$ cat config.mk
export PLATFORM = asap7
export DESIGN_NAME = color_vote_stabilizer
export DESIGN_NICKNAME = d
export VERILOG_FILES = /design/src/rtl/color_vote_stabilizer.sv
export SDC_FILE = /design/constraint.sdc
export NUM_CORES = 1
export LEC_CHECK = 0
export ABC_AREA = 1
export BUFFER_PORTS_ARGS = -buffer_cell BUFx2_ASAP7_75t_R
export CORE_AREA = 1 1 24.6 24.8
export CORNER = BC
export CTS_CLUSTER_DIAMETER = 15
export DETAILED_ROUTE_END_ITERATION = 8
export DIE_AREA = 0 0 25.6 25.8
export HOLD_SLACK_MARGIN = 2.0
export MAX_ROUTING_LAYER = M5
export PLACE_DENSITY = 0.5
export SLEW_MARGIN = 0
export SYNTH_ARGS = -nofsm -noshare
export SYNTH_HDL_FRONTEND = slang
export SYNTH_SLANG_ARGS = --single-unit
export TNS_END_PERCENT = 5
$ cat constraint.sdc
# times in ps, capacitances in fF
create_clock -name clk -period 761 [get_ports clk]
set_input_delay 152.2 -clock clk [delete_from_list [all_inputs] [get_ports clk]]
set_output_delay 152.2 -clock clk [all_outputs]
set_load 3 [all_outputs]
$ cat src/rtl/color_vote_stabilizer.sv
// Per-frame die colour vote: classify R/G/B counts and emit one result per throw after STABLE_FRAMES agreeing frames.
// Latency: counts latched on the frame_done edge, frame_color one edge later, color_result_ready pulse two edges later.
// No backpressure: one frame per >=3 cycles. Optional watchdog: define COLOR_VOTE_WATCHDOG_EN.
module color_vote_stabilizer #(
    parameter int CNT_W          = 17,
    parameter int MIN_PIXELS     = 2000,
    parameter int MARGIN_SHIFT   = 1,
    parameter int STABLE_FRAMES  = 3,
    parameter int CLEAR_FRAMES   = 2,
    parameter int TIMEOUT_CYCLES = 2500000
) (
    input  logic             clk,
    input  logic             reset,
    input  logic             clear,
    input  logic             frame_done,
    input  logic [CNT_W-1:0] red_cnt,
    input  logic [CNT_W-1:0] green_cnt,
    input  logic [CNT_W-1:0] blue_cnt,
    output logic [1:0]       frame_color,
    output logic [1:0]       detected_color,
    output logic [1:0]       movement_steps,
    output logic             color_result_ready,
    output logic [15:0]      color_confidence,
    output logic             locked,
    output logic             timeout_flag
);

    localparam logic [1:0]       C_NONE   = 2'b00;
    localparam logic [1:0]       C_RED    = 2'b01;
    localparam logic [1:0]       C_GREEN  = 2'b10;
    localparam logic [1:0]       C_BLUE   = 2'b11;
    localparam logic [CNT_W-1:0] MIN_CNT  = CNT_W'(MIN_PIXELS);
    localparam logic [3:0]       STABLE_N = 4'(STABLE_FRAMES);
    localparam logic [3:0]       CLEAR_N  = 4'(CLEAR_FRAMES);

    typedef enum logic [1:0] {ARMED, TRACK, LOCKED} state_t;

    logic [CNT_W-1:0] red_q, red_d, green_q, green_d, blue_q, blue_d;
    logic             s1_vld_q, s1_vld_d, s2_vld_q, s2_vld_d;
    logic [1:0]       frame_color_q, frame_color_d;
    logic [CNT_W-1:0] win_q, win_d;
    state_t           state_q, state_d;
    logic [1:0]       cand_q, cand_d;
    logic [3:0]       run_q, run_d, clear_run_q, clear_run_d;
    logic [1:0]       detected_q, detected_d, steps_q, steps_d;
    logic [15:0]      conf_q, conf_d;
    logic             ready_q, ready_d;
    logic             emit;
    logic             wd_expire;

    logic [1:0]       cls_color, win_color;
    logic [CNT_W-1:0] cls_win, cls_second;

    // Classify the latched counts: winner with R>G>B tie priority, then threshold and margin test
    always_comb begin
        win_color  = C_RED;
        cls_win    = red_q;
        cls_second = (green_q >= blue_q) ? green_q : blue_q;
        if (red_q >= green_q && red_q >= blue_q) begin
            win_color  = C_RED;
            cls_win    = red_q;
            cls_second = (green_q >= blue_q) ? green_q : blue_q;
        end else if (green_q >= blue_q) begin
            win_color  = C_GREEN;
            cls_win    = green_q;
            cls_second = (red_q >= blue_q) ? red_q : blue_q;
        end else begin
            win_color  = C_BLUE;
            cls_win    = blue_q;
            cls_second = (red_q >= green_q) ? red_q : green_q;
        end
        cls_color = win_color;
        if (cls_win < MIN_CNT || (cls_win - cls_second) < (cls_win >> MARGIN_SHIFT))
            cls_color = C_NONE;
    end

    // Input latch and classification register; clear drops anything in flight
    always_comb begin
        red_d         = red_q;
        green_d       = green_q;
        blue_d        = blue_q;
        frame_color_d = frame_color_q;
        win_d         = win_q;
        s1_vld_d      = frame_done & ~clear;
        s2_vld_d      = s1_vld_q & ~clear;
        if (frame_done) begin
            red_d   = red_cnt;
            green_d = green_cnt;
            blue_d  = blue_cnt;
        end
        if (s1_vld_q) begin
            frame_color_d = cls_color;
            win_d         = cls_win;
        end
        if (clear)
            frame_color_d = C_NONE;
    end

`ifdef COLOR_VOTE_WATCHDOG_EN
    localparam int                WD_W     = $clog2(TIMEOUT_CYCLES + 1);
    localparam logic [WD_W-1:0]   WD_LIMIT = WD_W'(TIMEOUT_CYCLES);
    logic [WD_W-1:0] wd_cnt_q, wd_cnt_d;
    logic            timeout_q, timeout_d;

    // Idle-cycle counter between frames; saturates at the limit so expiry fires once
    always_comb begin
        wd_cnt_d = wd_cnt_q;
        if (frame_done || clear)
            wd_cnt_d = '0;
        else if (wd_cnt_q != WD_LIMIT)
            wd_cnt_d = wd_cnt_q + 1'b1;
        wd_expire = (wd_cnt_d == WD_LIMIT) && (wd_cnt_q != WD_LIMIT) && !clear;
        timeout_d = clear ? 1'b0 : (timeout_q | wd_expire);
    end

    // Watchdog state
    always_ff @(posedge clk or posedge reset) begin
        if (reset) begin
            wd_cnt_q  <= '0;
            timeout_q <= 1'b0;
        end else begin
            wd_cnt_q  <= wd_cnt_d;
            timeout_q <= timeout_d;
        end
    end
    assign timeout_flag = timeout_q;
`else
    assign wd_expire    = 1'b0;
    assign timeout_flag = 1'b0;
`endif

    // Vote FSM: track agreeing frames, emit once, then wait for the die to leave
    always_comb begin
        state_d     = state_q;
        cand_d      = cand_q;
        run_d       = run_q;
        clear_run_d = clear_run_q;
        detected_d  = detected_q;
        steps_d     = steps_q;
        conf_d      = conf_q;
        ready_d     = 1'b0;
        emit        = 1'b0;
        if (s2_vld_q) begin
            case (state_q)
                ARMED: begin
                    if (frame_color_q != C_NONE) begin
                        cand_d = frame_color_q;
                        if (STABLE_N == 4'd1) begin
                            emit        = 1'b1;
                            state_d     = LOCKED;
                            run_d       = 4'd0;
                            clear_run_d = 4'd0;
                        end else begin
                            run_d   = 4'd1;
                            state_d = TRACK;
                        end
                    end
                end
                TRACK: begin
                    if (frame_color_q == C_NONE) begin
                        state_d = ARMED;
                        run_d   = 4'd0;
                        cand_d  = C_NONE;
                    end else if (frame_color_q == cand_q) begin
                        if (run_q + 4'd1 == STABLE_N) begin
                            emit        = 1'b1;
                            state_d     = LOCKED;
                            run_d       = 4'd0;
                            clear_run_d = 4'd0;
                        end else begin
                            run_d = run_q + 4'd1;
                        end
                    end else begin
                        cand_d = frame_color_q;
                        run_d  = 4'd1;
                    end
                end
                LOCKED: begin
                    if (frame_color_q == C_NONE) begin
                        if (clear_run_q + 4'd1 == CLEAR_N) begin
                            state_d     = ARMED;
                            clear_run_d = 4'd0;
                            cand_d      = C_NONE;
                        end else begin
                            clear_run_d = clear_run_q + 4'd1;
                        end
                    end else begin
                        clear_run_d = 4'd0;
                    end
                end
                default: state_d = ARMED;
            endcase
        end
        // Step count equals the colour code (RED 1, GREEN 2, BLUE 3)
        if (emit) begin
            detected_d = frame_color_q;
            steps_d    = frame_color_q;
            conf_d     = (32'(win_q) > 32'h0000_FFFF) ? 16'hFFFF : 16'(win_q);
            ready_d    = 1'b1;
        end
        if (wd_expire) begin
            state_d     = ARMED;
            run_d       = 4'd0;
            clear_run_d = 4'd0;
            cand_d      = C_NONE;
        end
        if (clear) begin
            state_d     = ARMED;
            cand_d      = C_NONE;
            run_d       = 4'd0;
            clear_run_d = 4'd0;
            detected_d  = C_NONE;
            steps_d     = 2'd0;
            conf_d      = 16'd0;
            ready_d     = 1'b0;
        end
    end

    // All pipeline and FSM registers
    always_ff @(posedge clk or posedge reset) begin
        if (reset) begin
            red_q         <= '0;
            green_q       <= '0;
            blue_q        <= '0;
            s1_vld_q      <= 1'b0;
            s2_vld_q      <= 1'b0;
            frame_color_q <= C_NONE;
            win_q         <= '0;
            state_q       <= ARMED;
            cand_q        <= C_NONE;
            run_q         <= 4'd0;
            clear_run_q   <= 4'd0;
            detected_q    <= C_NONE;
            steps_q       <= 2'd0;
            conf_q        <= 16'd0;
            ready_q       <= 1'b0;
        end else begin
            red_q         <= red_d;
            green_q       <= green_d;
            blue_q        <= blue_d;
            s1_vld_q      <= s1_vld_d;
            s2_vld_q      <= s2_vld_d;
            frame_color_q <= frame_color_d;
            win_q         <= win_d;
            state_q       <= state_d;
            cand_q        <= cand_d;
            run_q         <= run_d;
            clear_run_q   <= clear_run_d;
            detected_q    <= detected_d;
            steps_q       <= steps_d;
            conf_q        <= conf_d;
            ready_q       <= ready_d;
        end
    end

    assign frame_color        = frame_color_q;
    assign detected_color     = detected_q;
    assign movement_steps     = steps_q;
    assign color_result_ready = ready_q;
    assign color_confidence   = conf_q;
    assign locked             = (state_q == LOCKED);

endmodule

# ---- After elaboration in Yosys (flattened, before gate mapping)
# Cells that the tools add are included.
dict set report classes {
  reduce_logical 15
  mux 53
  n_div 0
  order_cmp 6
  shift 0
  addsub 3
  n_eq_ne 14
  bitwise_logic 3
  mul 0
}
# cell count
set op_table {}
lappend op_table {{2-to-1 mux 17 bit} 6}
lappend op_table {{2-to-1 mux 4 bit} 13}
lappend op_table {{greater-or-equal comparator 17 bit} 3}
lappend op_table {{2-to-1 mux 16 bit} 3}
lappend op_table {{2-to-1 mux 2 bit} 19}
lappend op_table {{greater-than comparator 17 x 16 -> 1 bit, second input constant} 1}
lappend op_table {{< comparator 17 x 11 -> 1 bit, second input constant} 1}
lappend op_table {{< comparator 17 x 16 -> 1 bit} 1}
lappend op_table {{subtractor 17 bit} 1}
lappend op_table {{case mux 4 bit (2 select lines)} 2}
lappend op_table {{inequality test 3 bit, second input constant} 4}
lappend op_table {{inequality test 4 bit, second input constant} 3}
lappend op_table {{case mux 2 bit (3 select lines)} 2}
lappend op_table {{AND reduction 6 bit} 2}
lappend op_table {{adder 4 x 1 -> 4 bit, second input constant} 2}
lappend op_table {{== test 4 x 2 -> 1 bit, second input constant} 2}
lappend op_table {{2-to-1 mux 1 bit} 8}
lappend op_table {{nonzero test 2 bit} 4}
lappend op_table {{inequality test 3 x 2 -> 1 bit, second input constant} 2}
lappend op_table {{nonzero test 3 bit} 2}
lappend op_table {{AND reduction 5 bit} 1}
lappend op_table {{logical NOT 2 bit} 2}
lappend op_table {{nonzero test 4 bit} 1}
lappend op_table {{AND reduction 3 bit} 1}
lappend op_table {{other kinds (7)} 8}
dict set report totals {
  latch_bits 0
  n_memories 0
  inputBits 55
  ram_bits 0
  register_bits 103
  out_inout_bits 25
  elab_cells 108
  romBits 0
}

# ---- Longest topological paths before layout
# Gate-level depths: netlist of run 1.
dict set report logic_depth {
  depth_word 10
  ltp_mapped 31
  ltp_nobuf 28
}

# ---- Worst setup path before layout of run 1
# OpenSTA, ideal clock, no wires.
dict set report synth_path {
  path_type {register -> register}
  from {register green_q[14]}
  to {register frame_color_q[1] (netlist: frame_color[1])}
  stages_incl_launch_ff 27
  setup_time_ps 6.3
  period_less_slack_ps 506.0
  arrival_ps 499.8
  t_required_ps 754.7
  path_buffers 3
  setup_slack_ps 255.0
  path_cell_list {DFFASRHQNx1 > INVx1 > NOR2x1 > AOI21x1 > OAI21x1 > AOI21x1 > OAI21x1 > NAND2x2 > BUFx6f > BUFx6f > BUFx4f > OAI21x1 > OAI21x1 > NAND2x1 > FAx1 > INVx1 > NAND3x1 > NOR2x1 > OAI21x1 > OAI21x1 > XOR2x2 > XOR2x2 > NOR2x1 > NAND3x1 > NOR2x1 > OAI21x1 > OAI21x1}
}
dict set report synth_between {
  elab_chain_cells 10
  elab_cells_between_ends 16
  classes_between {add/sub: 1; order compare: 4; mux: 9; reduce/logical: 2}
}
# item line
set synth_lines {}
lappend synth_lines {{start, declared} 38} ;# logic [CNT_W-1:0] red_q, red_d, green_q, green_d, blue_q, blue_d;
lappend synth_lines {{start signal, assigned} 239} ;# green_q <= green_d;
lappend synth_lines {{greater-or-equal comparator 17 bit} {59, 70}}
lappend synth_lines {{2-to-1 mux 17 bit} 70} ;# cls_second = (red_q >= green_q) ? red_q : green_q;
lappend synth_lines {{2-to-1 mux 17 bit} 63} ;# end else if (green_q >= blue_q) begin
lappend synth_lines {{2-to-1 mux 17 bit} 59} ;# if (red_q >= green_q && red_q >= blue_q) begin
lappend synth_lines {{subtractor 17 bit} 73} ;# if (cls_win < MIN_CNT || (cls_win - cls_second) < (cls_win >> MARGIN_SHIFT))
lappend synth_lines {{< comparator 17 x 16 -> 1 bit} 73}
lappend synth_lines {{logical OR 1 bit} 73}
lappend synth_lines {{2-to-1 mux 2 bit (*)} 73}
lappend synth_lines {{2-to-1 mux 2 bit (*)} 91} ;# if (s1_vld_q) begin
lappend synth_lines {{2-to-1 mux 2 bit (*)} 95} ;# if (clear)
lappend synth_lines {{end signal, assigned} 243} ;# frame_color_q <= frame_color_d;
lappend synth_lines {{end, declared} 40} ;# logic [1:0] frame_color_q, frame_color_d;
# Every way passes the cells marked *; elsewhere a longest branch is shown, timed or not. The select of a mux whose other input is x is not followed.
# A chain may end at the register's enable or synchronous reset.

# ---- Worst setup path in the final report of run 1
dict set report layout_path {
  from {register red_q[16]}
  to {register frame_color_q[0] (netlist: frame_color[0])}
}
dict set report layout_between {
  elab_chain_cells 10
  elab_cells_between_ends 16
  classes_between {add/sub: 1; order compare: 4; mux: 9; reduce/logical: 2}
}
# item line
set layout_lines {}
lappend layout_lines {{start, declared} 38}
lappend layout_lines {{start signal, assigned} 238} ;# red_q <= red_d;
lappend layout_lines {{greater-or-equal comparator 17 bit, on equally long branches} {59, 70, 66}}
lappend layout_lines {{2-to-1 mux 17 bit, on equally long branches} {70, 66}}
lappend layout_lines {{2-to-1 mux 17 bit} 63}
lappend layout_lines {{2-to-1 mux 17 bit} 59}
lappend layout_lines {{subtractor 17 bit} 73}
lappend layout_lines {{< comparator 17 x 16 -> 1 bit} 73}
lappend layout_lines {{logical OR 1 bit} 73}
lappend layout_lines {{2-to-1 mux 2 bit (*)} 73}
lappend layout_lines {{2-to-1 mux 2 bit (*)} 91}
lappend layout_lines {{2-to-1 mux 2 bit (*)} 95}
# Marks and branches as above.

==> flow_summary_export.csv, run 1 <==
group,metric,value,unit
sta,setup-violations-final,0,
yosys,synth_top_area_share,21.5,%
floorplanning,core.rowCount,87,
floorplanning,core_area,553,µm²
yosys,synth.most_common_cell,"NOR2x1",
yosys,ys_ff_latch,103,
cells_and_area,diodes,0,
route,wl_per_cell,2.13,µm
yosys,ys_top_cells_by_count,"NOR2x1 (261), NAND2x1 (246), INVx1 (176)",
clock_network,clkSlewWorstSetupHoldPaths,18,ps
yosys,yosysTopAreaCell,"DFFASRHQNx1",
sta,tns,0,ps
route,drt_wl_total,3.92,mm
sta,rsz0062_at_grt,"false",
worst_setup_path,cp_top_family,"compound AO/OA/AOI/OAI gates",
yosys,yosys_warnings,1,
clock_network,numCtsBuffers,9,
flow_run,cap_violations,0,
sta,tightest_slew,189,ps
sta,period_share,76.7,%
floorplanning,die_width,25.6,µm
route,dr_wl_m3,1.84,mm
cells_and_area,drive_gt1_share,14.1,%
pwr,p_leak,98.9,nW
global_route,gr-usage-all-layers,9.62,%
sta,hold_viol,0,
worst_setup_path,worst_path_max_delay_cell,"DFFASRHQNx1",
global_route,grt_pass1_vias,11577,
cells_and_area,syn2layout_area_growth,5.44,%
clock_network,cts_tree,"built",
place,dp_cells,1829,
cells_and_area,final_cells,1845,
route,wl_m2,1.85,mm
clock_network,cts_resized,0,
clock_network,clock_latency,47,ps
min_path,hold_class,"flop to flop",
status,outcome,"completed",
route,route.m4.wl,170,µm
pwr,p_per_area,7530,mW/mm²
yosys,netlist-cell-type-count,42,
yosys,synth_area_leaders,"DFFASRHQNx1 (22%), NOR2x1 (13%), NAND2x1 (12%)",
place,dp_slack,182,ps
worst_setup_path,worstSetupStartpointType,"flop",
sta,max-slew-margin-rel,41.0,%
route,ant_nets,0,
clock_network,clock_path_buffers,2,
route,dr.pass1.iters,3,
yosys,syn_inst,1562,
yosys,synthFlopType,"DFFASRHQNx1",
cells_and_area,final_area,191,µm²
route,vias_per_cell,6.79,
route,first_iter_violations,165,
pwr,power.total,1.44,mW
floorplanning,die_h,25.8,µm
yosys,syn-cell-area,182,µm²
global_route,grt_max_degree,104,
floorplanning,initial_core_util,32.8,%
clock_network,cts-root-buf,"BUFx8",
sta,finClkSkew,5.29,ps
clock_network,cts_setup_buffers,0,
cells_and_area,nets,1722,
place,dpl.hpwl,3.19,mm
floorplanning,ios,80,
worst_setup_path,critPathMaxFanout,55,
clock_network,clock-sinks,103,
worst_setup_path,crit_type,"flop to flop",
sta,setup_ws,178,ps
sta,fin_hold_ws,39.2,ps
global_route,overflow,0,
floorplanning,dieArea,660,µm²
route,vias,12524,
global_route,grt_first_pass_wirelength,6.24,mm
worst_setup_path,path_buf_inv,3,
clock_network,hold_buffers,0,
yosys,yosysSeqAreaShare,21.5,%
route,drc_errors,0,
worst_setup_path,crit_top_cell,"OAI21x1",
cells_and_area,fin_util,34.6,%
yosys,syn_area_per_cell,0.116,µm²
worst_setup_path,worst_ep_arrival_time,616,ps
place,placed_cell_area,189,µm²
cells_and_area,fillCellCount,2749,
worst_setup_path,cpPeakStageDelay,69,ps
sta,fmax,1710,MHz
place,io_buffers,78,
pwr,ir_worst_vdd,1.67,mV
place,gp_congestion,0.587,
worst_setup_path,required,794,ps
sta,drv_slew,0,
yosys,async_reset_ff_share,100,%
sta,fin_crit,583,ps
clock_network,cts-htree-levels,3,
worst_setup_path,crit_path_end_kind,"flop",
==> worst paths after layout <==
check                           depth (start not counted)         startpoint  slack [ps]                end
worst max-delay path                                   25          red_q[16]         178     frame_color[0]
worst min-delay path                                    1  movement_steps[0]          39  movement_steps[0]
worst max register to register                         25          red_q[16]         178     frame_color[0]
worst min register to register                          1  movement_steps[0]          39  movement_steps[0]
max in group asynchronous                               3              reset         576        green_q[14]
min in group asynchronous                               3              reset         126           win_q[0]
==> cell families (layout without fill, tap and decap cells) <==
group,after synthesis,count (layout),share of synthesized area [%]
xor gates and xnor gates,52,52,4.64
adders and majority gates,4,4,0.329
other,2,104,0.0482
AOI/OAI and AO/OA,461,461,28.6
DFF,103,103,21.5
buffers and inverters,303,310,10.3
and+or+nand+nor,637,637,34.6
==> registers in the layout, summed over array words and instances (netlist names), 2 cells and up <==
register and count:
run_q 4, cand_q 2, frame_color 2, state_q 2, clear_run_q 4, green_q 17
red_q 17, color_confidence 16, win_q 17, blue_q 17, movement_steps 2
==> area by class of cell <==
type / count / area, µm² / share of cell area (%)
Tap cell: 174 / 5.07 / 2.65
Clock inverter: 7 / 1.12 / 0.586
Inverter: 200 / 9.17 / 4.79
Sequential cell: 103 / 39.0 / 20.4
Multi-Input combinational cell: 1154 / 124 / 64.6
Tie cell: 104 / 4.55 / 2.38
Clock buffer: 9 / 1.57 / 0.822
Timing Repair Buffer: 94 / 7.26 / 3.79
==> power by group <==
part,leakage (nW),switching (mW),internal [mW]
Combinational,85.6,0.695,0.374
Sequential,11.3,0.0486,0.178
Clock,1.97,0.0849,0.0615
Total,98.9,0.829,0.613
==> placed cells by master (no fill, tap or decap), types with 16 or more instances in the layout <==
cell / count
NOR3x1: 33
INVx2: 21
TIEHIx1: 103
NOR2x1: 261
AO22x1: 16
XOR2x2: 24
AO21x1: 86
AND2x2: 17
AOI21x1: 156
NAND3x1: 35
INVx1: 175
NAND2x1: 246
OAI21x1: 174
BUFx2: 78
AND3x1: 16
DFFASRHQNx1: 103
XNOR2x2: 22
==> routing by layer <==
| layer | up-vias | GRT usage (%) | share of wire (%) |
|---|---|---|---|
| M3 | 363 | 13.8 | 47 |
| M1 | 5082 | - | - |
| M2 | 7036 | 19.7 | 47 |
| M4 | 43 | 1.11 | 4.3 |
| M7 | - | - | 0 |
| M6 | 0 | - | 0 |
| M5 | 0 | 1.50 | 1.6 |
Note: power is estimated with default switching activity, not from simulation.
==> run 2, diff against run 1 <==
==> constraint.sdc (replaced) <==
# times in ps, capacitances in fF
create_clock -name clk -period 544 [get_ports clk]
set_input_delay 108.8 -clock clk [delete_from_list [all_inputs] [get_ports clk]]
set_output_delay 108.8 -clock clk [all_outputs]
set_load 3 [all_outputs]
==> flow_summary_export.csv, run 2 (synthesis results as in run 1) <==
group,metric,value,unit
clock_network,clkSlewWorstSetupHoldPaths,18,ps
worst_setup_path,worstSetupStartpointType,"flop",
clock_network,cts-htree-levels,3,
status,outcome,"completed",
flow_run,cap_violations,0,
sta,setup-violations-final,0,
cells_and_area,drive_gt1_share,18.4,%
sta,drv_slew,0,
sta,fmax,1910,MHz
sta,max-slew-margin-rel,43.3,%
route,drt_wl_total,4.06,mm
worst_setup_path,worst_ep_arrival_time,565,ps
cells_and_area,nets,1809,
cells_and_area,final_common_cell,"NOR2x1",
floorplanning,dieArea,660,µm²
worst_setup_path,r2r_slack,21,ps
clock_network,clock_path_buffers,2,
cells_and_area,diodes,0,
global_route,gr-usage-all-layers,9.83,%
sta,hold_viol,0,
route,route.m4.wl,180,µm
worst_setup_path,crit_type,"flop to flop",
floorplanning,core_area,553,µm²
sta,period_share,96.2,%
floorplanning,die_width,25.6,µm
route,first_iter_violations,140,
pwr,p_per_area,10300,mW/mm²
route,wl_per_cell,2.10,µm
sta,tightest_slew,181,ps
floorplanning,initial_core_util,32.8,%
cells_and_area,layout_common_cells,"NOR2x1 (261), NAND2x1 (245), INVx1 (175)",
route,maxUsedRoutingLayer,"M5",
cells_and_area,final_area,200,µm²
floorplanning,die_h,25.8,µm
worst_setup_path,required,586,ps
worst_setup_path,crit_path_end_kind,"flop",
route,dr.pass1.iters,3,
place,placed_cell_area,193,µm²
cells_and_area,fin_util,36.2,%
clock_network,clock_latency,48,ps
min_path,hold_depth,1,
min_path,hold_class,"flop to flop",
worst_setup_path,rr_worst_depth,24,
min_path,hold_path_end,"movement_steps[0]",
route,vias_per_cell,6.67,
sta,rsz0062_at_grt,"false",
global_route,overflow,0,
clock_network,numCtsBuffers,9,
cells_and_area,fillCellCount,2849,
global_route,grt_pass1_vias,11690,
global_route,grt_max_degree,52,
floorplanning,core.rowCount,87,
cells_and_area,syn2layout_area_growth,10.3,%
place,io_buffers,78,
sta,fin_hold_ws,38.0,ps
clock_network,cts-root-buf,"BUFx8",
place,gp_congestion,0.642,
worst_setup_path,critPathMaxFanout,19,
route,ant_nets,0,
clock_network,clock-sinks,103,
worst_setup_path,reg2reg_from,"green_q[16]",
route,drc_errors,0,
place,dpl.hpwl,3.32,mm
route,vias,12887,
sta,tns,0,ps
pwr,ir_worst_vdd,2.55,mV
route,dr_wl_m3,1.93,mm
min_path,min_from,"movement_steps[0]",
worst_setup_path,worstReg2RegEnd,"frame_color[1]",
route,wl_m2,1.89,mm
global_route,grt_first_pass_wirelength,6.35,mm
clock_network,cts_tree,"built",
sta,finClkSkew,5.96,ps
floorplanning,ios,80,
pwr,p_leak,107,nW
sta,fin_crit,523,ps
==> run 2: per-layer routing <==
layer	up-vias	GRT usage [%]
M1	5258	-
M2	7213	19.7
M3	372	14.4
M4	44	1.17
M5	0	1.55
M6	0	-
M7	-	-
==> run 2: how the worst max path moves through the flow <==
stage	start	to	slack (ps)	cells after the start
global route	green_q[16]	frame_color[1]	0.3	25
floorplan	green_q[14]	frame_color[1]	38	26
global placement	blue_q[16]	frame_color[0]	27	24
CTS	blue_q[16]	frame_color[0]	16	25
detailed placement	blue_q[16]	frame_color[0]	21	25
finish	green_q[16]	frame_color[1]	21	24
==> run 2: metrics by stage <==
| stage | power (mW) | instances | setup WS, ps |
|---|---|---|---|
| 2_1_floorplan | 1.70 | 1664 | 38.0 |
| 3_3_place_gp | 1.84 | 1871 | 26.6 |
| 3_5_place_dp | 1.85 | 1871 | 21.5 |
| 4_1_cts | 2.06 | 1887 | 16.5 |
| 5_1_grt | 2.15 | 1932 | 0.300 |
| 6_report | 2.06 | 1932 | 20.5 |
==> run 2: final cells by class <==
cell class / count / area [µm²] / area share (%)
tie cells: 104 / 4.55 / 2.27
clock buffers: 9 / 1.57 / 0.786
repair buffers: 181 / 15.7 / 7.84
well taps: 174 / 5.07 / 2.53
multi-input cells: 1154 / 124 / 61.8
flip-flops and latches: 103 / 39.0 / 19.5
clock inverters: 7 / 1.39 / 0.692
inverters: 200 / 9.17 / 4.58
==> run 2: what timing repair did <==
| action | 4_1_cts | 5_1_grt |
|---|---|---|
| hold buffers | 0 | 0 |
| endpoints found under the setup margin | 0 | 2 |
| setup buffers | 0 | 45 |
| resized for setup | 0 | 2 |
==> run 2: report_power, final <==
group	switching (mW)	internal [mW]	leakage, nW
Combinational	1.01	0.550	93.7
Clock	0.120	0.0864	1.97
Sequential	0.0483	0.248	11.3
Total	1.18	0.884	107
==> run 2: critical path, stage by stage, from the launching register on <==
cell and delay, ps:
DFFASRHQNx1 51, BUFx3 23, XNOR2x2 29, NAND2x1 19
NOR2x2 19, NAND3x2 21, INVx1 11, AOI21x1 28
NAND2x2 16, BUFx6f 25, NOR2x1 19, OAI21x1 10
NAND2x1 17, INVx2 16, XOR2x2 38, NAND2x1 13
NOR2x1 17, INVx1 15, OAI21x1 18, XOR2x1 23
AOI21x1 16, NAND3x1 20, NOR2x1 13, OAI21x1 14
OAI21x1 8
==> run 3, diff against run 2 <==
--- a/config.mk
+++ b/config.mk
@@ -6,6 +6,7 @@
 export NUM_CORES = 1
 export LEC_CHECK = 0
 export ABC_AREA = 1
+export ABC_CLOCK_PERIOD_IN_PS = 544
 export BUFFER_PORTS_ARGS = -buffer_cell BUFx2_ASAP7_75t_R
 export CORE_AREA = 1 1 24.6 24.8
 export CORNER = BC
@@ -15,6 +16,7 @@
 export HOLD_SLACK_MARGIN = 2.0
 export MAX_ROUTING_LAYER = M5
 export PLACE_DENSITY = 0.5
+export RECOVER_POWER = 100
 export SLEW_MARGIN = 0
 export SYNTH_ARGS = -nofsm -noshare
 export SYNTH_HDL_FRONTEND = slang
==> flow_summary_export.csv, run 3 (synthesis results as in run 1) <==
group,metric,value,unit
pwr,power_frac_seq,14.4,%
cells_and_area,fin_util,36.2,%
place,placed_cell_area,193,µm²
route,dr.pass1.iters,3,
cells_and_area,diodes,0,
route,first_iter_violations,137,
sta,finClkSkew,5.95,ps
global_route,use_m3,14.4,%
pwr,p_int,883,µW
sta,hold_viol,0,
cells_and_area,drive_gt1_share,18.3,%
status,outcome,"finished with violations",
sta,fmax,1920,MHz
sta,tns,0,ps
worst_setup_path,required,586,ps
worst_setup_path,worstSetupStartpointType,"flop",
pwr,p_comb_share,75.6,%
global_route,overflow,0,
sta,max-slew-margin-rel,-3.35,%
global_route,grt_pass1_vias,11690,
pwr,power.total,2.06,mW
global_route,m2_usage,19.7,%
clock_network,clock_latency,48,ps
clock_network,clkSlewWorstSetupHoldPaths,18,ps
floorplanning,core.rowCount,87,
floorplanning,dieArea,660,µm²
floorplanning,ios,80,
route,drc_errors,0,
place,gp_congestion,0.642,
clock_network,cts_tree,"built",
worst_setup_path,crit_path_end_kind,"flop",
clock_network,cts-htree-levels,3,
pwr,clkPwrFrac,10.0,%
sta,fin_hold_ws,37.9,ps
cells_and_area,layout_common_cells,"NOR2x1 (261), NAND2x1 (246), INVx1 (176)",
worst_setup_path,critPathMaxFanout,19,
sta,fin_crit,522,ps
floorplanning,die_width,25.6,µm
status,violations,"capacitance limit, slew limit",
place,dpl.hpwl,3.32,mm
clock_network,clock_path_buffers,2,
worst_setup_path,crit_type,"flop to flop",
cells_and_area,syn2layout_area_growth,10.1,%
global_route,grt_first_pass_wirelength,6.35,mm
floorplanning,die_h,25.8,µm
clock_network,cts-root-buf,"BUFx8",
route,wl_per_cell,2.10,µm
route,drt_wl_total,4.06,mm
route,ant_nets,0,
sta,period_share,95.9,%
route,vias,12856,
global_route,gr-usage-all-layers,9.83,%
pwr,power_switching,1.18,mW
floorplanning,initial_core_util,32.8,%
cells_and_area,final_area,200,µm²
place,io_buffers,78,
global_route,grt_busiest_layer,"M2",
sta,setup_ws,22.0,ps
global_route,use_m4,1.17,%
cells_and_area,final_common_cell,"NOR2x1",
clock_network,clock-sinks,103,
worst_setup_path,worst_ep_arrival_time,564,ps
route,vias_per_cell,6.65,
sta,rsz0062_at_grt,"false",
floorplanning,core_area,553,µm²
place,dp_cells,1871,
pwr,p_per_area,10300,mW/mm²
pwr,swShare,57.1,%
sta,tightest_slew,331,ps
global_route,grt_max_degree,52,
cells_and_area,nets,1809,
flow_run,cap_violations,1,
place,dp_slack,21.5,ps
sta,drv_slew,52,
clock_network,numCtsBuffers,9,
sta,setup-violations-final,0,
min_path,hold_class,"flop to flop",
cells_and_area,final_cells,1932,
pwr,p_leak,107,nW
pwr,ir_worst_vdd,2.55,mV
==> run 3: cell count changes in the layout (fill, tap and decap cells not counted) <==
cell / previous run / this run
BUFx2: 78 / 85
INVx1: 175 / 176
NAND2x2: 12 / 11
BUFx3: 85 / 80
NAND2x1: 245 / 246
BUFx6f: 17 / 15
INVx2: 21 / 20
==> run 3: path summary, 6_finish.rpt <==
path                              startpoint                 to  slack, ps  cells past startpoint
max in group asynchronous              reset        green_q[14]        260                      3
max                              green_q[16]     frame_color[1]         22                     24
max reg2reg                      green_q[16]     frame_color[1]         22                     24
min in group asynchronous              reset           win_q[0]        146                      2
min reg2reg                movement_steps[0]  movement_steps[0]         38                      1
min                        movement_steps[0]  movement_steps[0]         38                      1
==> run 3: what timing repair did <==
item | 4_1_cts | 5_1_grt
endpoints found under the hold margin | 0 | 0
gates resized for setup | 0 | 2
endpoints found under the setup margin | 0 | 2
setup buffers | 0 | 45
hold buffers | 0 | 0
==> run 3: critical path, cell delays in order, from the launching register on <==
cell and delay (ps):
DFFASRHQNx1 51, BUFx3 23, XNOR2x2 29, NAND2x1 19, NOR2x2 19, NAND3x2 21, INVx1 11, AOI21x1 28
NAND2x2 16, BUFx6f 25, NOR2x1 19, OAI21x1 10, NAND2x1 17, INVx2 16, XOR2x2 38, NAND2x1 13
NOR2x1 17, INVx1 14, OAI21x1 17, XOR2x1 23, AOI21x1 16, NAND3x1 20, NOR2x1 13, OAI21x1 14
OAI21x1 8
==> run 3: area by class of cell <==
class,count,area (µm²)
tie cells,104,4.55
inverters,200,9.16
well taps,174,5.07
clock buffers,9,1.57
fillers,2854,353
flip-flops and latches,103,39.0
clock inverters,7,1.39
repair buffers,181,15.5
multi-input cells,1154,124
==> run 3: power by group through the flow <==
stage	sequential [mW]	clock (mW)	combinational (mW)
final	0.297	0.206	1.56
after global routing	0.300	0.222	1.63
after CTS	0.305	0.212	1.54
after detailed placement	0.310	0	1.54
after global placement	0.310	0	1.53
after floorplan	0.277	0	1.42
==> run 3: routing by layer <==
layer	share of wire (%)	wire length [µm]
M5	1.6	66
M3	48	1930
M7	0	0
M6	0	0
M4	4.3	174
M2	47	1890
